`config.mk`:
```
export PLATFORM = asap7
export DESIGN_NAME = instr_sequencer
export DESIGN_NICKNAME = d
export VERILOG_FILES = /design/src/rtl/seq_pkg.sv /design/src/rtl/seq_wait_timer.sv /design/src/rtl/instr_sequencer.sv
export SDC_FILE = /design/constraint.sdc
export NUM_CORES = 1
export LEC_CHECK = 0
export ABC_AREA = 1
export BUFFER_PORTS_ARGS = -buffer_cell BUFx2_ASAP7_75t_R
export CELL_PAD_IN_SITES_DETAIL_PLACEMENT = 1
export CELL_PAD_IN_SITES_GLOBAL_PLACEMENT = 1
export CORE_MARGIN = 1
export CORE_UTILIZATION = 45
export CORNER = WC
export CTS_BUF_LIST = BUFx2_ASAP7_75t_R
export CTS_CLUSTER_DIAMETER = 25
export DETAILED_ROUTE_END_ITERATION = 7
export PLACE_DENSITY = 0.87
export SETUP_SLACK_MARGIN = 20.0
export SLEW_MARGIN = 5
export SYNTH_ARGS = -nofsm -noshare
export SYNTH_HDL_FRONTEND = slang
export SYNTH_SLANG_ARGS = --single-unit
```
`constraint.sdc`:
```
# times in ps, capacitances in fF
create_clock -name clk -period 800 [get_ports clk]
set_clock_uncertainty 20 [all_clocks]
set_input_delay 0 -clock clk [delete_from_list [all_inputs] [get_ports clk]]
set_output_delay 0 -clock clk [all_outputs]
set_load 1 [all_outputs]
```
`src/rtl/seq_pkg.sv`:
```
// Shared encodings for the instruction sequencer: opcode classes, FSM states,
// mux selects and trap error codes.
package seq_pkg;

    localparam logic [3:0] OP_ALUR  = 4'b0000;
    localparam logic [3:0] OP_ALUI  = 4'b1000;
    localparam logic [3:0] OP_CMPR  = 4'b0010;
    localparam logic [3:0] OP_CMPI  = 4'b1010;
    localparam logic [3:0] OP_LW    = 4'b1001;
    localparam logic [3:0] OP_JAL   = 4'b1011;
    localparam logic [3:0] OP_SW    = 4'b0101;
    localparam logic [3:0] OP_BCOND = 4'b0110;

    typedef enum logic [2:0] {
        ST_FETCH  = 3'd0,
        ST_DECODE = 3'd1,
        ST_EXEC   = 3'd2,
        ST_MEM    = 3'd3,
        ST_WB     = 3'd4,
        ST_TRAP   = 3'd5
    } state_t;

    localparam logic [1:0] PC_SEL_PLUS4  = 2'd0;
    localparam logic [1:0] PC_SEL_BRANCH = 2'd1;
    localparam logic [1:0] PC_SEL_JAL    = 2'd2;

    localparam logic [1:0] WB_SEL_ALU = 2'd0;
    localparam logic [1:0] WB_SEL_MEM = 2'd1;
    localparam logic [1:0] WB_SEL_PC4 = 2'd2;

    localparam logic [1:0] ERR_NONE    = 2'd0;
    localparam logic [1:0] ERR_ILLEGAL = 2'd1;
    localparam logic [1:0] ERR_TIMEOUT = 2'd2;

    function automatic logic op_legal(input logic [3:0] op);
        return (op == OP_ALUR) || (op == OP_ALUI) || (op == OP_CMPR) ||
               (op == OP_CMPI) || (op == OP_LW)   || (op == OP_JAL)  ||
               (op == OP_SW)   || (op == OP_BCOND);
    endfunction

    // Classes whose second ALU operand is the sign-extended immediate.
    function automatic logic op_uses_imm(input logic [3:0] op);
        return (op == OP_ALUI) || (op == OP_CMPI) || (op == OP_LW) || (op == OP_SW);
    endfunction

endpackage

```
`src/rtl/seq_wait_timer.sv`:
```
// Counts cycles spent waiting for a memory ack and flags the cycle in which
// the wait limit is hit with the ack still low. TIMEOUT of 0 disables it.
module seq_wait_timer #(
    parameter int TIMEOUT = 16
) (
    input  logic clk,
    input  logic reset,
    input  logic clear,
    input  logic active,
    input  logic ack,
    output logic expired
);

    localparam int CW = (TIMEOUT > 2) ? $clog2(TIMEOUT) : 1;
    localparam logic [CW-1:0] LIMIT = CW'((TIMEOUT > 0) ? TIMEOUT - 1 : 0);
    localparam logic ENABLED = (TIMEOUT != 0);

    logic [CW-1:0] cnt_q;
    logic [CW-1:0] cnt_d;

    always_comb begin
        cnt_d = cnt_q;
        if (clear) begin
            cnt_d = '0;
        end else if (active && !ack) begin
            cnt_d = cnt_q + CW'(1);
        end
    end

    always_ff @(posedge clk) begin
        if (reset) begin
            cnt_q <= '0;
        end else begin
            cnt_q <= cnt_d;
        end
    end

    assign expired = ENABLED && active && !ack && (cnt_q == LIMIT);

endmodule

```
`src/rtl/instr_sequencer.sv`:
```
// Multi-cycle control FSM: fetch, decode, execute, memory and writeback
// sequencing with req/ack memory handshakes, a sticky trap and a retire counter.
module instr_sequencer
    import seq_pkg::*;
#(
    parameter int TIMEOUT   = 16,
    parameter int CNT_WIDTH = 32
) (
    input  logic                 clk,
    input  logic                 reset,
    input  logic [3:0]           op1,
    input  logic                 cond_true,
    input  logic                 imem_ack,
    input  logic                 dmem_ack,
    output logic                 imem_req,
    output logic                 dmem_req,
    output logic                 dmem_we,
    output logic                 ir_we,
    output logic                 pc_we,
    output logic [1:0]           pc_sel,
    output logic                 alu_b_sel,
    output logic                 reg_we,
    output logic [1:0]           wb_sel,
    output logic                 trap,
    output logic [1:0]           err_code,
    output logic [CNT_WIDTH-1:0] retire_cnt
);

    state_t               state_q, state_d;
    logic [1:0]           err_q, err_d;
    logic [CNT_WIDTH-1:0] cnt_q, cnt_d;

    logic wait_active;
    logic wait_ack;
    logic wait_clear;
    logic wait_expired;

    // Acks are only meaningful while the matching request is up.
    assign wait_active = (state_q == ST_FETCH) || (state_q == ST_MEM);
    assign wait_ack    = (state_q == ST_FETCH) ? imem_ack : dmem_ack;
    assign wait_clear  = (state_d != state_q);

    seq_wait_timer #(
        .TIMEOUT(TIMEOUT)
    ) u_wait_timer (
        .clk    (clk),
        .reset  (reset),
        .clear  (wait_clear),
        .active (wait_active),
        .ack    (wait_ack),
        .expired(wait_expired)
    );

    always_comb begin
        state_d   = state_q;
        err_d     = err_q;
        imem_req  = 1'b0;
        dmem_req  = 1'b0;
        dmem_we   = 1'b0;
        ir_we     = 1'b0;
        pc_we     = 1'b0;
        pc_sel    = PC_SEL_PLUS4;
        alu_b_sel = 1'b0;
        reg_we    = 1'b0;
        wb_sel    = WB_SEL_ALU;
        trap      = 1'b0;
        err_code  = ERR_NONE;

        case (state_q)
            ST_FETCH: begin
                imem_req = 1'b1;
                if (imem_ack) begin
                    ir_we   = 1'b1;
                    state_d = ST_DECODE;
                end else if (wait_expired) begin
                    state_d = ST_TRAP;
                    err_d   = ERR_TIMEOUT;
                end
            end
            ST_DECODE: begin
                if (!op_legal(op1)) begin
                    state_d = ST_TRAP;
                    err_d   = ERR_ILLEGAL;
                end else begin
                    state_d = ST_EXEC;
                end
            end
            ST_EXEC: begin
                alu_b_sel = op_uses_imm(op1);
                if (op1 == OP_BCOND) begin
                    pc_we   = 1'b1;
                    pc_sel  = cond_true ? PC_SEL_BRANCH : PC_SEL_PLUS4;
                    state_d = ST_FETCH;
                end else if ((op1 == OP_LW) || (op1 == OP_SW)) begin
                    state_d = ST_MEM;
                end else begin
                    state_d = ST_WB;
                end
            end
            ST_MEM: begin
                dmem_req  = 1'b1;
                dmem_we   = (op1 == OP_SW);
                alu_b_sel = 1'b1;
                if (dmem_ack) begin
                    if (op1 == OP_SW) begin
                        pc_we   = 1'b1;
                        state_d = ST_FETCH;
                    end else begin
                        state_d = ST_WB;
                    end
                end else if (wait_expired) begin
                    state_d = ST_TRAP;
                    err_d   = ERR_TIMEOUT;
                end
            end
            ST_WB: begin
                reg_we  = 1'b1;
                wb_sel  = (op1 == OP_LW) ? WB_SEL_MEM :
                          (op1 == OP_JAL) ? WB_SEL_PC4 : WB_SEL_ALU;
                pc_we   = 1'b1;
                pc_sel  = (op1 == OP_JAL) ? PC_SEL_JAL : PC_SEL_PLUS4;
                state_d = ST_FETCH;
            end
            ST_TRAP: begin
                trap     = 1'b1;
                err_code = err_q;
            end
            default: begin
                state_d = ST_FETCH;
            end
        endcase

        // Reset silences every output in the same cycle, abandoning any request.
        if (reset) begin
            imem_req  = 1'b0;
            dmem_req  = 1'b0;
            dmem_we   = 1'b0;
            ir_we     = 1'b0;
            pc_we     = 1'b0;
            pc_sel    = PC_SEL_PLUS4;
            alu_b_sel = 1'b0;
            reg_we    = 1'b0;
            wb_sel    = WB_SEL_ALU;
            trap      = 1'b0;
            err_code  = ERR_NONE;
        end

        cnt_d = cnt_q + CNT_WIDTH'(pc_we);
    end

    always_ff @(posedge clk) begin
        if (reset) begin
            state_q <= ST_FETCH;
            err_q   <= ERR_NONE;
            cnt_q   <= '0;
        end else begin
            state_q <= state_d;
            err_q   <= err_d;
            cnt_q   <= cnt_d;
        end
    end

    assign retire_cnt = reset ? '0 : cnt_q;

endmodule

```
After elaboration in Yosys (flattened, before gate mapping)
Cells that the tools add are included.

Mux-type cells: 45. Eq/ne operators: 17. Reductions and logical operators: 20. Add/subtract/negate cells: 2.

Operators by type and width (number): adder 32 x 1 -> 32 bit (1); two-way mux 32 bit (1); two-way mux 2 bit (11); two-way mux 1 bit (21); two-way mux 3 bit (7); equality test 4 bit (second input constant) (5); case mux 3 bit (5 select lines) (1); logical OR 1 bit (12); equality test 4 x 3 -> 1 bit (second input constant) (2); equality test 3 x 2 -> 1 bit (second input constant) (2); equality test 3 bit (second input constant) (2); != test 2 bit (second input constant) (3); case mux 2 bit (3 select lines) (1); adder 4 x 1 -> 4 bit (second input constant) (1); equality test 4 x 2 -> 1 bit (second input constant) (1); zero test 4 bit (1); case mux 2 bit (2 select lines) (1); AND reduction 4 bit (1); equality test 3 x 1 -> 1 bit (second input constant) (1); zero test 3 bit (1); != test 3 bit (1); case mux 1 bit (3 select lines) (1); nonzero test 3 bit (1); logical AND 1 bit (2); other kinds (3) (3).

Logic and storage cells: 88. Flip-flop bits (word level): 41. Input port bits: 9.

Logic depth before layout (Yosys ltp)
Gate-level depths: netlist of run 1.

Word-level depth: 12. Depth in mapped cells: 11.

Modules after synthesis
From an unflattened synthesis of run 1, not the netlist that was laid out.

Cells, all modules: 424. Area total of the unflattened synthesis: 48.770 sq um.

By module, submodules not included: instr_sequencer (sequential area each 10.789 sq um, times used 1, area an instance 45.023 sq um, cells each 393); seq_wait_timer (sequential area each 1.166 sq um, times used 1, area an instance 3.747 sq um, cells each 31).

Worst setup path after synthesis of run 1
OpenSTA, ideal clock, no wires.

Path kind: reg-to-reg. Start: reg state_q[0]. End: reg cnt_q[12]. Library setup time: 30.0 ps. Cell stages (with the launch flop): 11. Arrival: 399.7 ps. Buffers on the path: 1. Path slack: 350.2 ps. Period minus slack after synthesis: 449.8 ps. Cell sequence: DFFHQNx1 BUFx6f INVx3 AND3x2 NAND2x1 NOR2x1 OAI21x1 NOR2x2 NAND3x1 XOR2x2 NOR2x2.

Word-level cells in the longest chain between the ends: 4. Elaborated cells between the ends (all ways): 6.

RTL lines: start, declared (line instr_sequencer.sv:29) `state_t state_q, state_d;`; start signal, assigned (line instr_sequencer.sv:157) `state_q <= state_d;`; equality test 3 bit / equality test 3 x 2 -> 1 bit (equally long branches) (line instr_sequencer.sv:69) `case (state_q)`; case mux 1 bit (3 select lines) (*) (line instr_sequencer.sv:69); two-way mux 1 bit (*) (line instr_sequencer.sv:134) `if (reset) begin`; adder 32 x 1 -> 32 bit (*) (line instr_sequencer.sv:148) `cnt_d = cnt_q + CNT_WIDTH'(pc_we);`; end signal, assigned (line instr_sequencer.sv:159) `cnt_q <= cnt_d;`; end, declared (line instr_sequencer.sv:31) `logic [CNT_WIDTH-1:0] cnt_q, cnt_d;`.

Every way passes the cells marked *; elsewhere a longest branch is shown, timed or not. A chain may end at the register's enable or synchronous reset.

Final worst setup path of run 1
Start: reg state_q[1]. End: reg cnt_q[13].

Same word-level chain as after synthesis.

==> out/results.tsv, run 1 <==
metric	value	unit
Fmax	1.81	GHz
ant diodes	0	
Port Buffers	54	
FF-to-FF End	cnt_q[13]	
M4 WL	70	um
M3 wire len	474	um
Final period util	0.690	
WL per Instance	1.81	um
Die Span Y	12.2	um
drt initial violations	42	
fin nets	466	
clock latency on the worst-skew pair	83	ps
Core ar.	101	um2
Max-cap violations	0	
grt total ovfl	0	
Register-to-Register Path Depth	7	
Post-Route WL	963	um
# H-tree levels	2	
post-synthesis cell area	46.8	um2
min Tclk post-route	552	ps
Die ar.	149	um2
Crit-path slowest cell	DFFHQNx1	
Rel. slew slack	0.267	
maximum VDD drop	0.000693	V
row count	37	
crit-path cells	INVx2 > AND3x2 > AOI21x1 > AOI21x1 > AND3x1 > XOR2x2 > NOR2x1	
total CTS buffers	5	
clock tree sinks	41	
Mean Syn Cell Area	0.116	um2
Critical path buffers and inverters	1	
HP Class	in -> reg	
register area share after synthesis	0.255	
Startpoint Class	flop	
RR Startpoint	state_q[1]	
total global-route track usage	0.0814	
share of cells above drive strength 1	0.308	
CP Class	reg -> reg	
leakage	0.669	uW
most frequent cells in the layout	NOR2x1, BUFx2, INVx1	
CTS tree	done	
status	finished, final reports clean	
Area Overhead vs Synth	11.9	%
via count	3410	
Die W	12.2	um
Seq cells post-synth	41	
post-CTS setup buffer count	0	
Max stage delay on crit path	125	ps
hold wc startpoint	op1[2]	
Worst EP required	841	ps
first-pass GRT wire length	1610	um
DP HPWL	792	um
Max Transition Viols Final	0	
DRC	0	
crit path capture type	flop	
M2 wire length	388	um
Layout Cells excl Fill	532	
r2r setup slk	248	ps
I/O Pins	55	
setup TNS	0	ps
DR pass1 iterations	2	
WP data arrival	593	ps
clk buf depth	2	
pwr/cell area	1650	nW/um2
post_cts resized	0	
Top delay family on crit path	simple AND/OR/NAND/NOR gates	
Worst-Margin Slew	235	ps
Final GP Congestion	0.544	
root buffer cell	BUFx2	
yosys warns	1	
Reg clk slew, reported paths	56	ps
Worst Path Max Fanout	12	
hold path depth	6	
Vias/cell	6.41	
Syn Inst Count	404	
crit-path most repeated cell	AOI21x1	
post-route ant nets	0	
Worst Setup SP	state_q[1]	
largest net degree at the start of global routing	27	
final setup violation count	0	
Hold EP	state_q[1]	
count of cell types in the netlist	27	
number of global-route vias before repair	3470	
Final Hold Vio Count	0	
Initial Utilization	0.461	
placed insts	518	
RSZ-0062 raised after global routing	false	
fillers	767	
Mapped Nets	413	
-- cells in the mapped netlist --
cell / instances / share of area
BUFx2: 9 / 0.014
INVx2: 4 / 0.0050
AO21x1: 12 / 0.022
OA21x2: 12 / 0.026
NAND3x1: 16 / 0.055
BUFx12f: 1 / 0.0056
OR3x1: 4 / 0.0075
XOR2x1: 1 / 0.0037
NOR3x1: 6 / 0.021
BUFx4f: 1 / 0.0025
OAI21x1: 16 / 0.040
NOR2x2: 7 / 0.022
AND4x1: 9 / 0.020
XNOR2x2: 1 / 0.0034
INVx3: 2 / 0.0031
AND3x1: 43 / 0.080
XOR2x2: 8 / 0.027
OR4x1: 1 / 0.0022
BUFx6f: 4 / 0.012
DFFHQNx1: 41 / 0.26
NAND2x1: 21 / 0.039
NOR2x1: 66 / 0.12
NAND3x2: 6 / 0.037
AND3x2: 2 / 0.0044
INVx1: 58 / 0.054
AND2x2: 30 / 0.056
AOI21x1: 23 / 0.057
-- flip-flops by register name, indices dropped and copies added, names as in the netlist --
signal              count
cnt_q                  32
err_q                   2
state_q                 3
u_wait_timer.cnt_q      4
-- logic make-up after synthesis --
group / after synthesis / synth area share
xor+xnor: 10 / 0.0346
buf+inv: 79 / 0.0969
compound gates: 63 / 0.146
flops: 41 / 0.255
simple gates: 211 / 0.467
-- cell type report --
type | count | area, um2 | area share
clock buffer | 6 | 0.437 | 0.00835
tap | 74 | 2.16 | 0.0412
sequential | 41 | 12.0 | 0.228
inverter | 64 | 2.92 | 0.0557
clock inverter | 2 | 0.117 | 0.00223
timing repair buffer | 61 | 4.48 | 0.0855
multi-input combinational | 284 | 30.3 | 0.579
-- how the worst max path moves through the flow --
stage | depth (start not counted) | slack (ps) | end
CTS | 7 | 250 | cnt_q[13]
global placement | 9 | 269 | cnt_q[14]
detailed placement | 9 | 259 | cnt_q[12]
finish | 7 | 248 | cnt_q[13]
floorplan | 10 | 350 | cnt_q[12]
global route | 8 | 232 | cnt_q[13]
-- worst register-to-register path: cells and delay by family, from the launching register on --
family / cells / stage delay (ps)
compound gates: 2 / 131
xor+xnor: 1 / 51
buf+inv: 1 / 33
flops: 1 / 125
simple gates: 3 / 170
-- metal layers --
layer,track usage,vias up,share of wire
M1,-,1391,-
M6,0,0,0
M7,0,-,0
M3,0.170,139,0.49
M2,0.181,1848,0.40
M5,0.0235,0,0.030
M4,0.0200,32,0.073
-- report_power, final --
part / switching, uW / total (uW) / internal, uW
registers: 1.21 / 49.9 / 48.5
logic: 8.79 / 14.4 / 5.09
clock network: 15.5 / 22.0 / 6.49
total: 25.5 / 86.3 / 60.1
-- repair_timing --
| item | 4_1_cts | 5_1_grt |
|---|---|---|
| setup endpoints to repair | 0 | 0 |
| hold endpoints to repair | 15 | 0 |
| hold buffers | 6 | 0 |
-- per-stage QoR --
step / cell area (um2) / hold slack [ps] / setup slack, ps / utilization / power, uW
finish: 52.4 / 7.74 / 248 / 0.516 / 86.3
CTS: 52.4 / 7.37 / 250 / 0.516 / 86.8
floorplan: 46.8 / 1.10 / 350 / - / 64.8
global route: 52.4 / 6.81 / 232 / 0.516 / 89.3
detailed placement: 51.4 / 54.9 / 259 / 0.507 / 66.1
global placement: 51.4 / 57.2 / 269 / 0.507 / 65.8
Note: power is estimated with default switching activity, not from simulation.
==> inputs of run 2 (changes only) <==
clock period = 575 ps   (was 800 ps; I/O delays follow)
==> run 2 against run 1 <==
Register-to-register slack got worse by 200 ps. Routed wire length up 2.2%. Count of clock-buffer cells in the layout grew 2. Global-route usage is 0.16 points higher. Total power grew 41%. Clock power increased by 47%. Core utilization up 0.22 points. Cell area rose by 0.42%. Combinational power increased by 39%. First-iteration DRC count rose by 130%. Critical path depth rose by 2. Sequential share of layout area shrank 0.095 points. Critical path type unchanged. Highest routed layer unchanged.
==> out/results.tsv, run 2 (synthesized netlist as in run 1, its figures left out) <==
metric	value	unit
Comb pwr share	0.164	
crit-path most repeated cell	AOI21x1	
sequential power share	0.570	
Placed Instance Area	51.6	um2
Startpoint Class	flop	
fin nets	468	
Fmax	1.91	GHz
Layout Cells excl Fill	534	
Post-Route WL	984	um
pwr/cell area	2320	nW/um2
Max stage delay on crit path	137	ps
final worst slack	52.3	ps
Worst-Margin Slew	249	ps
Die ar.	149	um2
CP Class	reg -> reg	
via count	3470	
placed insts	520	
Critical path buffers and inverters	2	
largest reg by FF count	cnt_q	
DRC	0	
max reg flops	32	
leading cell type in the layout, fill and taps excluded	BUFx2	
Die W	12.2	um
final setup violation count	0	
Final Hold Vio Count	0	
crit path capture type	flop	
Port Buffers	54	
M2 wire length	410	um
DR pass1 iterations	3	
P_sw	35.5	uW
clock tree sinks	41	
post_cts resized	0	
drt initial violations	96	
crit-path cells	NOR2x2 > NAND3x1 > INVx2 > AOI21x1 > AOI21x1 > BUFx2 > NAND2x1 > OR3x1 > AND3x1	
ant diodes	0	
share of total power in the clock network	0.266	
total CTS buffers	5	
Final Util	0.519	
status	finished, final reports clean	
WL per Instance	1.84	um
M4 WL	61	um
Final GP Congestion	0.559	
number of global-route vias before repair	3478	
Reg clk slew, reported paths	59	ps
Sw Share	0.291	
WP data arrival	565	ps
Top delay family on crit path	simple AND/OR/NAND/NOR gates	
Place WS	64.0	ps
first-pass GRT wire length	1620	um
Core ar.	101	um2
Final period util	0.909	
RSZ-0062 raised after global routing	false	
total global-route track usage	0.0830	
maximum VDD drop	0.000801	V
post-CTS setup buffer count	0	
largest net degree at the start of global routing	55	
share of cells above drive strength 1	0.311	
Vias/cell	6.50	
# H-tree levels	2	
Crit-path slowest cell	DFFHQNx1	
Worst EP required	617	ps
setup TNS	0	ps
Regs by FF count	cnt_q (32), u_wait_timer.cnt_q (4), state_q (3)	
Max Transition Viols Final	0	
grt total ovfl	0	
min Tclk post-route	523	ps
clk buf depth	2	
I/O Pins	55	
most frequent cells in the layout	BUFx2, NOR2x1, INVx1	
Max-cap violations	0	
leakage	0.675	uW
HP Class	in -> reg	
root buffer cell	BUFx2	
Hold Buf Count CTS	6	
clock latency on the worst-skew pair	84	ps
Rel. slew slack	0.223	
Worst Path Max Fanout	9	
Int Power	85.6	uW
Area Overhead vs Synth	12.4	%
M3 wire len	481	um
Die Span Y	12.2	um
DP HPWL	800	um
row count	37	
post-route ant nets	0	
Initial Utilization	0.461	
Final Cell Area	52.6	um2
CTS tree	done	
-- run 2: final timing paths --
check,cells after the start,start,slack (ps),end
setup reg to reg,9,state_q[2],52,cnt_q[4]
hold reg to reg,1,cnt_q[2],82,cnt_q[2]
hold / removal,6,op1[2],4,state_q[1]
setup / recovery,9,state_q[2],52,cnt_q[4]
-- run 2: worst min-delay path, delay by kind of cell --
family	cells	cell delay, ps
buffers and inverters	2	41
AOI/OAI and AO/OA	3	65
and+or+nand+nor	1	30
-- run 2: cell type report --
| cell class | count | area, um2 |
|---|---|---|
| clock buffer | 8 | 0.583 |
| sequential | 41 | 12.0 |
| fill | 752 | 48.8 |
| timing repair buffer | 63 | 4.67 |
| multi-input combinational | 284 | 30.3 |
| inverter | 64 | 2.92 |
| tap | 74 | 2.16 |
-- run 2: power by group through the flow --
| stage | Sequential, uW | Combinational, uW | Clock, uW |
|---|---|---|---|
| finish | 69.4 | 20.0 | 32.4 |
| global placement | 72.2 | 19.2 | 0 |
| detailed placement | 72.3 | 19.5 | 0 |
| global route | 69.5 | 21.1 | 34.3 |
| floorplan | 71.2 | 18.6 | 0 |
| CTS | 69.3 | 20.1 | 32.5 |
-- run 2: stage by stage --
step / hold WS, ps / power [uW]
final: 3.67 / 122
after global routing: 4.47 / 125
after CTS: 3.43 / 122
after detailed placement: 23.7 / 91.8
after global placement: 23.4 / 91.4
after floorplan: 1.10 / 89.9
-- run 2: routing by layer --
layer,up-vias,share of wire,GRT usage
M5,0,0.033,0.0232
M6,0,0,0
M4,33,0.062,0.0222
M3,136,0.49,0.169
M2,1906,0.42,0.189
M1,1395,-,-
M7,-,0,0
